### src/rtl/simon_seq_core.sv
// Simon memory game core: LFSR colour sequence, timed playback, player echo check.
// Optional feature macro SIMON_TIMEOUT_EN: ACCEPT gives up (LOSE) after TIMEOUT_CYCLES idle cycles.
module simon_seq_core #(
    parameter int NUM_COLORS     = 4,
    parameter int MAX_LEN        = 10,
    parameter int BLINK_CYCLES   = 25000000,
    parameter int GAP_CYCLES     = 12500000,
    parameter int TIMEOUT_CYCLES = 250000000
) (
    input  logic       CLOCK_50,
    input  logic [3:0] KEY,
    input  logic [9:0] SW,
    output logic [9:0] LEDR,
    output logic [6:0] HEX0
);
    localparam int CW   = (NUM_COLORS > 1) ? $clog2(NUM_COLORS) : 1;
    localparam int LW   = $clog2(MAX_LEN + 1);
    localparam int TMAX = (BLINK_CYCLES > GAP_CYCLES) ? BLINK_CYCLES : GAP_CYCLES;
    localparam int TW   = (TMAX > 1) ? $clog2(TMAX) : 1;

    localparam logic [2:0] S_START     = 3'd0;
    localparam logic [2:0] S_GEN       = 3'd1;
    localparam logic [2:0] S_BLINK_ON  = 3'd2;
    localparam logic [2:0] S_BLINK_OFF = 3'd3;
    localparam logic [2:0] S_ACCEPT    = 3'd4;
    localparam logic [2:0] S_CHECK     = 3'd5;
    localparam logic [2:0] S_WIN       = 3'd6;
    localparam logic [2:0] S_LOSE      = 3'd7;

    logic                  rst_n;
    logic [2:0]            state;
    logic [15:0]           lfsr;
    logic                  lfsr_fb;
    logic [LW-1:0]         len;
    logic [LW-1:0]         idx;
    logic [TW-1:0]         tmr;
    logic [NUM_COLORS-1:0] sw_q;
    logic [NUM_COLORS-1:0] sw_d;
    logic [NUM_COLORS-1:0] guess;
    logic [NUM_COLORS-1:0] want;
    logic                  press;
    logic                  last;
    logic                  timeout;
    logic [3:0]            digit;
    logic                  unused_inputs;
    // Sized to the full index range so every len/idx value addresses a real entry.
    logic [CW-1:0]         mem [0:(2**LW)-1];

    assign rst_n         = KEY[0];
    assign unused_inputs = ^{KEY[3:1], SW};
    assign lfsr_fb       = lfsr[15] ^ lfsr[13] ^ lfsr[12] ^ lfsr[10];
    assign want          = NUM_COLORS'(1) << mem[idx];
    assign last          = (idx + LW'(1)) == len;
    // A press is the registered bus leaving all-zero; a held bus never re-triggers.
    assign press         = (sw_q != '0) && (sw_d == '0);

`ifdef SIMON_TIMEOUT_EN
    localparam int TOW = (TIMEOUT_CYCLES > 1) ? $clog2(TIMEOUT_CYCLES) : 1;
    logic [TOW-1:0] to_cnt;

    always_ff @(posedge CLOCK_50 or negedge rst_n) begin
        if (!rst_n)                              to_cnt <= '0;
        else if (state == S_ACCEPT && !press)    to_cnt <= to_cnt + TOW'(1);
        else                                     to_cnt <= '0;
    end

    assign timeout = (state == S_ACCEPT) && (to_cnt == TOW'(TIMEOUT_CYCLES - 1));
`else
    assign timeout = 1'b0;
`endif

    always_ff @(posedge CLOCK_50 or negedge rst_n) begin
        if (!rst_n) begin
            state <= S_START;
            lfsr  <= 16'hACE1;
            len   <= '0;
            idx   <= '0;
            tmr   <= '0;
            sw_q  <= '0;
            sw_d  <= '0;
            guess <= '0;
        end else begin
            lfsr <= {lfsr[14:0], lfsr_fb};
            sw_q <= SW[NUM_COLORS-1:0];
            sw_d <= sw_q;
            case (state)
                S_START: begin
                    len   <= '0;
                    state <= S_GEN;
                end
                S_GEN: begin
                    len   <= len + LW'(1);
                    idx   <= '0;
                    tmr   <= '0;
                    state <= S_BLINK_ON;
                end
                S_BLINK_ON: begin
                    if (tmr == TW'(BLINK_CYCLES - 1)) begin
                        tmr   <= '0;
                        state <= S_BLINK_OFF;
                    end else begin
                        tmr <= tmr + TW'(1);
                    end
                end
                S_BLINK_OFF: begin
                    if (tmr == TW'(GAP_CYCLES - 1)) begin
                        tmr <= '0;
                        if (last) begin
                            idx   <= '0;
                            state <= S_ACCEPT;
                        end else begin
                            idx   <= idx + LW'(1);
                            state <= S_BLINK_ON;
                        end
                    end else begin
                        tmr <= tmr + TW'(1);
                    end
                end
                S_ACCEPT: begin
                    if (press) begin
                        guess <= sw_q;
                        state <= S_CHECK;
                    end else if (timeout) begin
                        state <= S_LOSE;
                    end
                end
                S_CHECK: begin
                    // Equality with a one-hot decode rejects multi-bit guesses too.
                    if (guess != want)            state <= S_LOSE;
                    else if (!last) begin
                        idx   <= idx + LW'(1);
                        state <= S_ACCEPT;
                    end
                    else if (len == LW'(MAX_LEN)) state <= S_WIN;
                    else                          state <= S_GEN;
                end
                S_LOSE: begin
                    if (tmr == TW'(BLINK_CYCLES - 1)) begin
                        tmr   <= '0;
                        state <= S_START;
                    end else begin
                        tmr <= tmr + TW'(1);
                    end
                end
                S_WIN:   state <= S_WIN;
                default: state <= S_START;
            endcase
        end
    end

    always_ff @(posedge CLOCK_50) begin
        if (state == S_GEN) mem[len] <= CW'(lfsr[4:0] % 5'(NUM_COLORS));
    end

    always_comb begin
        LEDR = '0;
        case (state)
            S_BLINK_ON: LEDR[NUM_COLORS-1:0] = want;
            S_ACCEPT:   LEDR[7] = 1'b1;
            S_LOSE:     LEDR[8] = 1'b1;
            S_WIN:      LEDR[9] = 1'b1;
            default:    ;
        endcase
    end

    assign digit = 4'(6'(len) % 6'd10);

    always_comb begin
        case (digit)
            4'd0:    HEX0 = 7'b1000000;
            4'd1:    HEX0 = 7'b1111001;
            4'd2:    HEX0 = 7'b0100100;
            4'd3:    HEX0 = 7'b0110000;
            4'd4:    HEX0 = 7'b0011001;
            4'd5:    HEX0 = 7'b0010010;
            4'd6:    HEX0 = 7'b0000010;
            4'd7:    HEX0 = 7'b1111000;
            4'd8:    HEX0 = 7'b0000000;
            4'd9:    HEX0 = 7'b0010000;
            default: HEX0 = 7'b1111111;
        endcase
    end
endmodule

### config.mk
export PLATFORM = asap7
export DESIGN_NAME = simon_seq_core
export DESIGN_NICKNAME = d
export VERILOG_FILES = /design/src/rtl/simon_seq_core.sv
export SDC_FILE = /design/constraint.sdc
export NUM_CORES = 1
export LEC_CHECK = 0
export BUFFER_PORTS_ARGS = -buffer_cell BUFx2_ASAP7_75t_R
export CORE_MARGIN = 1
export CORE_UTILIZATION = 55
export CORNER = TC
export DETAILED_ROUTE_END_ITERATION = 7
export PLACE_DENSITY = 0.78
export SYNTH_ARGS = -nofsm -noshare
export SYNTH_HDL_FRONTEND = slang
export SYNTH_SLANG_ARGS = --single-unit
### constraint.sdc
# times in ps, capacitances in fF
create_clock -name CLOCK_50 -period 450 [get_ports CLOCK_50]
set_clock_uncertainty 5 [all_clocks]
set_input_delay 22.5 -clock CLOCK_50 [delete_from_list [all_inputs] [get_ports CLOCK_50]]
set_output_delay 22.5 -clock CLOCK_50 [all_outputs]
set_load 2 [all_outputs]
Yosys cells after proc, flatten, opt, wreduce, memory -nomap -nowiden
Memory sizes are Yosys's and may differ from the RTL's.
Cells that the tools add are included.
{ "totals": {"reg_bits": 64, "latch_bits": 0, "ramBits": 32, "romBits": 112, "input_bits": 15, "output_inout_bits": 17, "wordCells": 71, "memories": 2} }
{ "classes": {"addsub": 3, "mul": 0, "n_div": 1, "magnitude_cmp": 0, "eq_ne": 18, "shifts": 1, "mux": 24, "bitwise": 3, "reduce_logical": 11} }
{ "mem_list": {"columns": ["memory", "depth", "word_bits", "read_ports", "rd_clocked_by_memory_dff", "wr", "line_no", "text"], "rows": [
  ["(no name shown)", 16, 7, 1, 0, 0, "169", "case (digit)"],
  ["mem", 16, 2, 1, 0, 1, "47", "logic [CW-1:0] mem [0:(2**LW)-1];"]
]} }
{ "op_table": {"columns": ["cell", "count"], "rows": [
  ["$pmux W25 S3", 1],
  ["$mux W25", 2],
  ["$add A25 B1 Y25 const B", 1],
  ["$eq A25 B24 Y1 const B", 1],
  ["$eq A25 B25 Y1 const B", 1],
  ["$mux W3", 8],
  ["$pmux W3 S8", 1],
  ["$mux W4", 5],
  ["$eq A3 B3 Y1 const B", 4],
  ["$ne A2 B2 Y1 const B", 6],
  ["$pmux W4 S3", 1],
  ["$add A4 B1 Y4 const B", 2],
  ["$pmux W4 S2", 1],
  ["$reduce_and A4 Y1", 2],
  ["$eq A3 B2 Y1 const B", 2],
  ["$mod A4 B4 Y6 const B", 1],
  ["$reduce_bool A3 Y1", 2],
  ["$mux W1", 5],
  ["$eq A4 B4 Y1", 1],
  ["$eq A4 B4 Y1 const B", 1],
  ["$logic_not A4 Y1", 1],
  ["$ne A4 B4 Y1", 1],
  ["$reduce_bool A4 Y1", 1],
  ["$shl A1 B2 Y4 const A", 1],
  ["other kinds (7)", 9]
]} }

Longest topological paths before layout
Gate-level depths: netlist (run 1).
{ "depth": {"word_depth": 5, "mapped_depth": 10, "mapped_depth_nobuf": 8} }

Worst setup path after synthesis (run 1)
No wires, ideal clock.
{ "synth_path": {"path_kind": "register to register", "start": "register idx[0]", "end": "register idx[2]", "setup_ps": 8.7, "arrival_time_ps": 358.6, "setup_slack_ps": 77.7, "stages_incl_launch_ff": 10, "cell_sequence": "DFFASRHQNx1 BUFx12f BUFx12f OA211x2 OA33x2 AND2x2 OR5x1 AND5x1 OR4x1 AO32x1"} }
{ "synth_via": {"elab_chain_len": 5, "elab_cells_between_ends": 13} }
{ "synth_lines": {"columns": ["element", "line_no", "text"], "rows": [
  ["from (decl)", "35", "logic [LW-1:0] idx;"],
  ["from (signal assigned)", "112", "idx <= idx + LW'(1);"],
  ["from (signal assigned)", "131", "idx <= idx + LW'(1);"],
  ["$mem_v2 Z16 W2 / $add A4 B1 Y4 (equally long branches)", null, null],
  ["$shl A1 B2 Y4 / $eq A4 B4 Y1 (equally long branches)", "52, 53", null],
  ["$ne A4 B4 Y1 / $mux W4 (equally long branches)", "129, 108", null],
  ["$ne A2 B2 Y1 (no line) / $mux W4 (equally long branches)", null, null],
  ["$reduce_and A4 Y1 (no line) / $pmux W4 S3 (equally long branches)", null, null]
]} }
Several ways; a longest one is shown, not always the timed one. The select of a mux whose other input is x is not followed.
A chain may end at the register's enable or synchronous reset.

Final worst setup path (run 1)
{ "layout_path": {"start": "register idx[0]", "end": "output LEDR[1]"} }
{ "layout_via": {"elab_chain_len": 3} }
{ "layout_lines": {"columns": ["element", "line_no", "text"], "rows": [
  ["$mem_v2 Z16 W2", null, null],
  ["$shl A1 B2 Y4", "52", "assign want = NUM_COLORS'(1) << mem[idx];"],
  ["$mux W4", "157", "case (state)"],
  ["to (decl)", "13", "output logic [9:0] LEDR,"]
]} }
Every way passes these cells.

==> results of run 1 <==
[final timing paths]
path	from	to	cells after the start
min in group CLOCK_50	SW[2]	sw_q[2]	5
hold / removal	KEY[0]	lfsr[5]	4
setup / recovery	idx[0]	LEDR[1]	8
max in group asynchronous	KEY[0]	tmr[15]	5
hold reg to reg	lfsr[9]	lfsr[10]	1
setup reg to reg	idx[0]	idx[3]	9
[Yosys cell counts (2+ instances only)]
| library cell | n |
|---|---|
| AO221x1 | 2 |
| AO21x1 | 26 |
| OR3x1 | 23 |
| BUFx2 | 22 |
| OR2x2 | 15 |
| OAI21x1 | 9 |
| OA21x2 | 42 |
| DFFASRHQNx1 | 64 |
| BUFx3 | 3 |
| AO33x2 | 2 |
| XOR2x2 | 3 |
| MAJx2 | 2 |
| INVx1 | 56 |
| AND2x2 | 25 |
| OA33x2 | 2 |
| DFFHQNx1 | 32 |
| AND4x1 | 5 |
| OR4x1 | 19 |
| AO32x1 | 3 |
| AND5x1 | 3 |
| BUFx12f | 2 |
| NAND2x1 | 96 |
| OA211x2 | 10 |
| AND3x1 | 32 |
| OR5x1 | 7 |
| NOR3x1 | 3 |
| NOR2x1 | 10 |
| AO22x1 | 5 |
| XNOR2x2 | 6 |
[per-stage QoR]
| stage | hold WS [ps] | power (mW) | area [um^2] |
|---|---|---|---|
| floorplan | -9.17 | 0.198 | 76.4 |
| global placement | 23.1 | 0.202 | 78.9 |
| detailed placement | 23.2 | 0.202 | 78.9 |
| CTS | 2.74 | 0.339 | 82.0 |
| global route | 0.836 | 0.347 | 82.0 |
| finish | 3.52 | 0.338 | 82.0 |
[worst reg2reg max path: stages (launching register included)]
cell and delay, ps:
DFFASRHQNx1 69, BUFx6f 35, AND2x2 40, AO21x1 23
AO22x1 35, OR3x1 45, AO221x1 37, AND5x1 37
OR4x1 41, AO32x1 31
[layout make-up]
cell class	instances	area, um^2
sequential	96	33.6
tie	67	2.93
fill	691	48.4
timing repair buffer	52	4.04
tap	84	2.45
multi-input combinational	354	34.8
clock inverter	6	0.510
clock buffer	10	1.12
inverter	57	2.51
[what timing repair did]
item                                   CTS  global route
hold buffers                            20             0
endpoints found under the hold margin   30             0
setup endpoints to repair                0             0
[logic make-up after synthesis]
group | Yosys count | synth area share
compound gates | 104 | 0.153
xor+xnor | 10 | 0.0220
fa+ha+maj | 2 | 0.00357
buf+inv | 85 | 0.0682
flops | 96 | 0.457
other cells | 2 | 0.00119
simple gates | 238 | 0.295
[placed cells by master, fill, tap and decap left out, drive strengths merged, types with 3 or more instances in the layout]
cell	n
OA211	10
AND5	3
TIELO	3
OR5	7
AO21	26
BUF	62
XNOR2	7
NOR3	3
DFFHQN	32
OR3	23
AO22	5
NOR2	10
DFFASRHQN	64
AND3	32
INV	63
AO32	3
NAND2	96
TIEHI	64
OAI21	9
AND2	25
OR2	15
OA21	42
XOR2	3
AND4	5
OR4	19
[power groups by stage]
stage,Clock [mW],Combinational [mW],Sequential [mW]
global placement,0,0.00882,0.193
finish,0.140,0.0121,0.186
global route,0.148,0.0131,0.186
floorplan,0,0.00496,0.193
CTS,0.141,0.0119,0.186
detailed placement,0,0.00892,0.193
[sequential cells by signal, indices dropped and copies added, names as in the netlist]
name / count
mem: 32
tmr: 25
lfsr: 16
guess: 4
idx: 4
len: 4
sw_d: 4
sw_q: 4
state: 3
[layer usage]
metal,vias to the layer above,track usage,wire length (um)
M6,0,0,0
M3,249,0.191,683
M7,-,0,0
M1,1943,-,-
M4,29,0.0226,120
M5,0,0.0204,20
M2,2738,0.206,483
==> flow_summary.ini, run 1 <==
[setup_path]
regToRegSetupSlack_ps = 47
cp_slowest_cell = DFFASRHQNx1
required_ps = 423
cpPeakStageDelay_ps = 69
path_buf_inv = 2
crit_chain = BUFx6f -> AND2x2 -> AO21x1 -> AO22x1 -> OR3x1 -> NAND2x1 -> AND4x1 -> BUFx2
cp-end-kind = output pin
cp_top_family = simple AND/OR/NAND/NOR gates
cp_data_arrival_time_ps = 395
critPathKind = reg -> out
cp-start-kind = flop
cp_max_fo = 29

[logic_synthesis]
syn-instance-count = 537
synth_async_sr_flop_share = 0.667
yosysWarnings = 1
ys.flop_type = DFFASRHQNx1
synth_area_um2 = 73.5
synth_area_leader_cell = DFFASRHQNx1
synth_seq_cells = 96
synth_top_cell_area_share = 0.330
ys_seq_area_frac = 0.457
avgSynthCellArea_um2 = 0.137
synth_area_leaders = DFFASRHQNx1 (33%), DFFHQNx1 (13%), NAND2x1 (11%)
ys_types = 37

[cts]
clock-sinks = 96
cts_resized = 0
cts_max_path_buffers = 2
cts_tree = built
cts_setup_buffers = 0
cts_buffers = 9
cts_max_level = 3
clockRootBuffer = BUFx4
clk_pin_slew_worst_paths_ps = 29
insertion_delay_ps = 67

[power]
power_density_nw_per_um2 = 4120
ir_worst_vdd_v = 0.00163
power.leakage_nw = 71.3
power.switching_mw = 0.0970
power_frac_comb = 0.036
pwr-share-seq = 0.550
pwr-share-clk = 0.414
p_int_mw = 0.241
switching_share = 0.287

[detailed_routing]
firstDrtPassIters = 4
dr.first_iter.drc_count = 126
wl_per_cell_um = 1.80
vias = 4959
antenna_left = 0
finalWirelength_um = 1310
viasPerCell = 6.83
drc = 0

[flow_run]
maxCapViolations = 0

[timing]
hold_violations = 0
max_freq_mhz = 2370
drv_slew = 0
timing.final.crit_share = 0.939
min_period_ps = 423
max_slew_margin = 0.638
tightest_slew_ps = 116
worst_slack_ps = 27.2
rsz0062_at_grt = false
setup_tns_ps = 0
setup_viol = 0

[floorplan]
core-area_um2 = 130
start_util = 0.564
row_count = 42
ioPinCount = 32
die_h_um = 13.6
die_w_um = 13.6
die_area_um2 = 184

[place]
portBuffers = 19
place_inst = 690
finalWeightedCongestion = 0.544
post-place-ws_ps = 59.1
dp_hpwl_um = 924

[grt]
gr-usage-all-layers = 0.0904
overflow = 0
grt_pass1_vias = 4579
grt_max_degree = 39
grt_pass1_wl_um = 2130

[final_layout]
drive_gt1_frac = 0.279
final_core_util = 0.629
final_net_count = 652
final-instance-count-excl-fill = 726
area_delta_synth_final_pct = 11.5
diodes = 0

[worst_hold_path]
hold_class = in -> async

[run_status]
status = finished, final reports clean
(Power assumes the default switching activity.)
==> inputs of run 2 (changes only) <==
- PLACE_DENSITY: 0.78 -> 0.81
- clock period: 450 -> 340 ps (I/O delays scaled with it)
==> flow_summary.ini, run 2 (synthesis results as in run 1) <==
[run_status]
status = complete, but fails checks
violations = hold timing, setup timing

[cts]
cts_tree = built
cts_max_path_buffers = 2
cts_buffers = 9
cts_max_level = 3
clk_pin_slew_worst_paths_ps = 33
insertion_delay_ps = 69
clock-sinks = 96
clockRootBuffer = BUFx4

[detailed_routing]
dr.first_iter.drc_count = 159
wl_per_cell_um = 1.84
drc = 0
drt-m2-wl_um = 516
antenna_left = 0
firstDrtPassIters = 4
finalWirelength_um = 1450
vias = 5336
viasPerCell = 6.78
wl_m4_um = 123
route.m3.wl_um = 776

[floorplan]
row_count = 42
ioPinCount = 32
die_area_um2 = 184
die_h_um = 13.6
die_w_um = 13.6
start_util = 0.564
core-area_um2 = 130

[grt]
gr-usage-all-layers = 0.101
grt_pass1_vias = 5126
grt_max_degree = 41
overflow = 0
grt_pass1_wl_um = 2360

[timing]
max_slew_margin = 0.598
max_freq_mhz = 2520
min_period_ps = 397
timing.final.crit_share = 1.17
rsz0062_at_grt = true
worst_slack_ps = -56.7
setup_viol = 36
tightest_slew_ps = 129
drv_slew = 0
whs_ps = -0.0443
hold_violations = 1

[setup_path]
cp_data_arrival_time_ps = 375
critPathKind = reg -> out
cp-end-kind = output pin
cp_max_fo = 12
required_ps = 318
cp-start-kind = flop

[final_layout]
largest_registers = mem x32, tmr x25, lfsr x16
fillers = 628
largest_reg_flops = 32
diodes = 0
regMostFlops = mem
area_delta_synth_final_pct = 21.0
drive_gt1_frac = 0.351
final_common_cell = NAND2x1
final_net_count = 713
layout_common_cells = NAND2x1 (95), BUFx3 (71), DFFASRHQNx1 (64), TIEHIx1 (64), INVx1 (55)

[power]
power_density_nw_per_um2 = 5110
power.leakage_nw = 86.5
ir_worst_vdd_v = 0.00241
power_mw = 0.454

[place]
finalWeightedCongestion = 0.590
portBuffers = 19
dp_hpwl_um = 1030

[flow_run]
maxCapViolations = 0

[worst_hold_path]
hold_class = in -> async
-- run 2: cell count changes in the layout (fill, tap and decap cells not counted), sizes merged --
cell     change
BUF         +61
CKINVDC      +3
INV          -3
-- run 2: per-stage QoR --
stage                     cell area (um^2)  setup slack (ps)  utilization  TNS (ps)  cells
after detailed placement              83.4             -32.8        0.640      -402    737
final                                 89.0             -56.7        0.682      -880    787
after floorplan                       76.6             -27.0            -      -187    602
after global routing                  89.0             -65.5        0.682     -1082    787
after CTS                             88.6             -51.5        0.680      -664    783
after global placement                83.4             -27.6        0.640      -376    737
-- run 2: routing by layer --
| metal | GRT usage | share of wire | vias up |
|---|---|---|---|
| M2 | 0.219 | 0.36 | 2937 |
| M4 | 0.0178 | 0.085 | 27 |
| M7 | 0 | 0 | - |
| M6 | 0 | 0 | 0 |
| M5 | 0.0310 | 0.023 | 0 |
| M1 | - | - | 2064 |
| M3 | 0.222 | 0.54 | 308 |
-- run 2: path summary, 6_finish.rpt --
check | from | end | slack (ps) | cells after the start
min in group CLOCK_50 | SW[0] | sw_q[0] | 10 | 5
worst max register to register | idx[0] | idx[3] | -49 | 9
max in group asynchronous | KEY[0] | lfsr[0] | 257 | 4
worst min-delay path | KEY[0] | tmr[10] | -0.04 | 4
worst min register to register | lfsr[5] | lfsr[6] | 37 | 1
worst max-delay path | idx[0] | LEDR[3] | -57 | 9
-- run 2: critical path, cell delays in order, from the launching register on --
cell         delay [ps]
DFFASRHQNx1          78
BUFx6f               31
AND2x2               22
AO21x1               21
AO22x2               29
OR3x1                34
BUFx3                23
NAND2x2              13
AND4x1               32
BUFx3                21
-- run 2: final cells by class --
type	count	area, um^2	share of cell area
clock inverters	6	1.21	0.0136
repair buffers	113	9.86	0.111
multi-input cells	354	35.4	0.397
flip-flops and latches	96	33.6	0.377
well taps	84	2.45	0.0275
clock buffers	10	1.09	0.0123
inverters	57	2.52	0.0283
tie cells	67	2.93	0.0329
-- run 2: repair_timing --
| action | 4_1_cts | 5_1_grt |
|---|---|---|
| pin swaps | 11 | 10 |
| endpoints found under the hold margin | 28 | 0 |
| setup buffers | 8 | 4 |
| cloned | 4 | 0 |
| gates resized for setup | 21 | 1 |
| setup endpoints to repair | 36 | 38 |
| hold buffers | 19 | 0 |
-- run 2: report_power, final --
part	leakage [nW]	total, mW	switching [mW]	internal [mW]
registers	16.7	0.246	0.000568	0.245
logic	67.8	0.0159	0.0118	0.00401
clock network	2.02	0.193	0.124	0.0685
total	86.5	0.454	0.137	0.318
==> inputs of run 3 (changes only) <==
==> constraint.sdc (replaced) <==
# times in ps, capacitances in fF
create_clock -name CLOCK_50 -period 340 [get_ports CLOCK_50]
set_clock_uncertainty 5 [all_clocks]
set_input_delay 68 -clock CLOCK_50 [delete_from_list [all_inputs] [get_ports CLOCK_50]]
set_output_delay 68 -clock CLOCK_50 [all_outputs]
set_load 2 [all_outputs]
==> flow_summary.ini, run 3 (synthesis results as in run 1) <==
[run_status]
status = complete, but fails checks
violations = setup timing

[detailed_routing]
drt-m2-wl_um = 515
finalWirelength_um = 1440
dr.first_iter.drc_count = 178
drc = 0
viasPerCell = 6.84
vias = 5429
wl_m4_um = 115
route.m3.wl_um = 771
firstDrtPassIters = 4
wl_per_cell_um = 1.81
antenna_left = 0

[setup_path]
cp_top_family = buffers and inverters
timing.rr.end = state[1]
cpPeakStageDelay_ps = 73
cp_slowest_cell = DFFASRHQNx1
reg2regPathDepth = 13
path_buf_inv = 4
cp_max_fo = 6
regToRegSetupSlack_ps = -70
cp-start-kind = flop
cp_data_arrival_time_ps = 369
r2r-start = idx[0]
crit_chain = BUFx3 -> BUFx6f -> OA211x2 -> OA33x2 -> NAND2x2 -> BUFx3 -> AND4x1 -> BUFx3
critPathKind = reg -> out
path_common_cell = BUFx3
required_ps = 267
cp-end-kind = output pin

[place]
portBuffers = 19
placed_area_um2 = 83.8
finalWeightedCongestion = 0.540
dp_hpwl_um = 976
place_inst = 740

[final_layout]
largest_registers = mem x32, tmr x25, lfsr x16
regMostFlops = mem
largest_reg_flops = 32
drive_gt1_frac = 0.361
layout_common_cells = NAND2x1 (95), BUFx3 (79), DFFASRHQNx1 (64), TIEHIx1 (64), INVx1 (55)
final_core_util = 0.691
final_net_count = 720
final_common_cell = NAND2x1
design_area_um2 = 90.1
final-instance-count-excl-fill = 794
area_delta_synth_final_pct = 22.6
fillers = 639
diodes = 0

[cts]
cts_buffers = 9
clock-sinks = 96
cts_tree = built
clockRootBuffer = BUFx4
cts_max_path_buffers = 2
cts_max_level = 3
clk_pin_slew_worst_paths_ps = 27
insertion_delay_ps = 66

[power]
power_mw = 0.436
ir_worst_vdd_v = 0.00215
power_density_nw_per_um2 = 4840
power.leakage_nw = 93.4

[grt]
grt_pass1_wl_um = 2250
overflow = 0
grt_pass1_vias = 4927
gr-usage-all-layers = 0.0944
grt_max_degree = 52

[timing]
tightest_slew_ps = 113
timing.final.crit_share = 1.30
whs_ps = 12.0
setup_viol = 41
min_period_ps = 442
max_freq_mhz = 2260
worst_slack_ps = -102
max_slew_margin = 0.646
rsz0062_at_grt = true
hold_violations = 0
drv_slew = 0

[worst_hold_path]
holdPathEnd = sw_q[2]
min_path_cells = 2
hold_class = in -> reg
hold_path.startpoint = SW[2]

[floorplan]
ioPinCount = 32
die_h_um = 13.6
core-area_um2 = 130
die_w_um = 13.6
row_count = 42
start_util = 0.564
die_area_um2 = 184

[flow_run]
maxCapViolations = 0
run 3: what timing repair did:
action                                 4_1_cts  5_1_grt
hold buffers                                 4        1
gates cloned                                 2        4
gates resized for setup                     18       27
setup endpoints to repair                   27       42
pin swaps                                   13       11
endpoints found under the hold margin        4        2
setup buffers                               15       12
run 3: area by class of cell:
| cell class | instances | area [um^2] | area share |
|---|---|---|---|
| Multi-Input combinational cell | 354 | 35.5 | 0.394 |
| Tie cell | 67 | 2.93 | 0.0325 |
| Timing Repair Buffer | 120 | 11.6 | 0.129 |
| Sequential cell | 96 | 33.6 | 0.373 |
| Clock buffer | 16 | 1.53 | 0.0170 |
| Inverter | 57 | 2.54 | 0.0281 |
| Tap cell | 84 | 2.45 | 0.0272 |
run 3: worst max-delay path by stage:
stage | from | end | slack [ps] | cells past startpoint
after floorplan | idx[0] | idx[2] | -27 | 9
after global placement | idx[0] | idx[3] | -34 | 9
after global routing | idx[0] | LEDR[1] | -109 | 8
after detailed placement | idx[0] | idx[1] | -37 | 9
after CTS | idx[0] | LEDR[1] | -104 | 8
final | idx[0] | LEDR[1] | -102 | 8
run 3: routing by layer:
metal  global-route usage  vias up  part of all wire
M1                      -     2078                 -
M3                  0.204      278              0.54
M5                 0.0253        0             0.025
M2                  0.207     3036              0.36
M7                      0        -                 0
M4                 0.0233       37             0.080
M6                      0        0                 0
run 3: where the power goes:
part	total, mW	switching (mW)	internal [mW]
registers	0.246	0.000539	0.246
clock network	0.177	0.102	0.0747
logic	0.0134	0.0112	0.00216
run 3: through the flow:
| step | TNS [ps] | worst slack [ps] |
|---|---|---|
| floorplan | -187 | -27.0 |
| global placement | -327 | -34.3 |
| detailed placement | -372 | -37.0 |
| CTS | -874 | -104 |
| global route | -1379 | -109 |
| finish | -1058 | -102 |
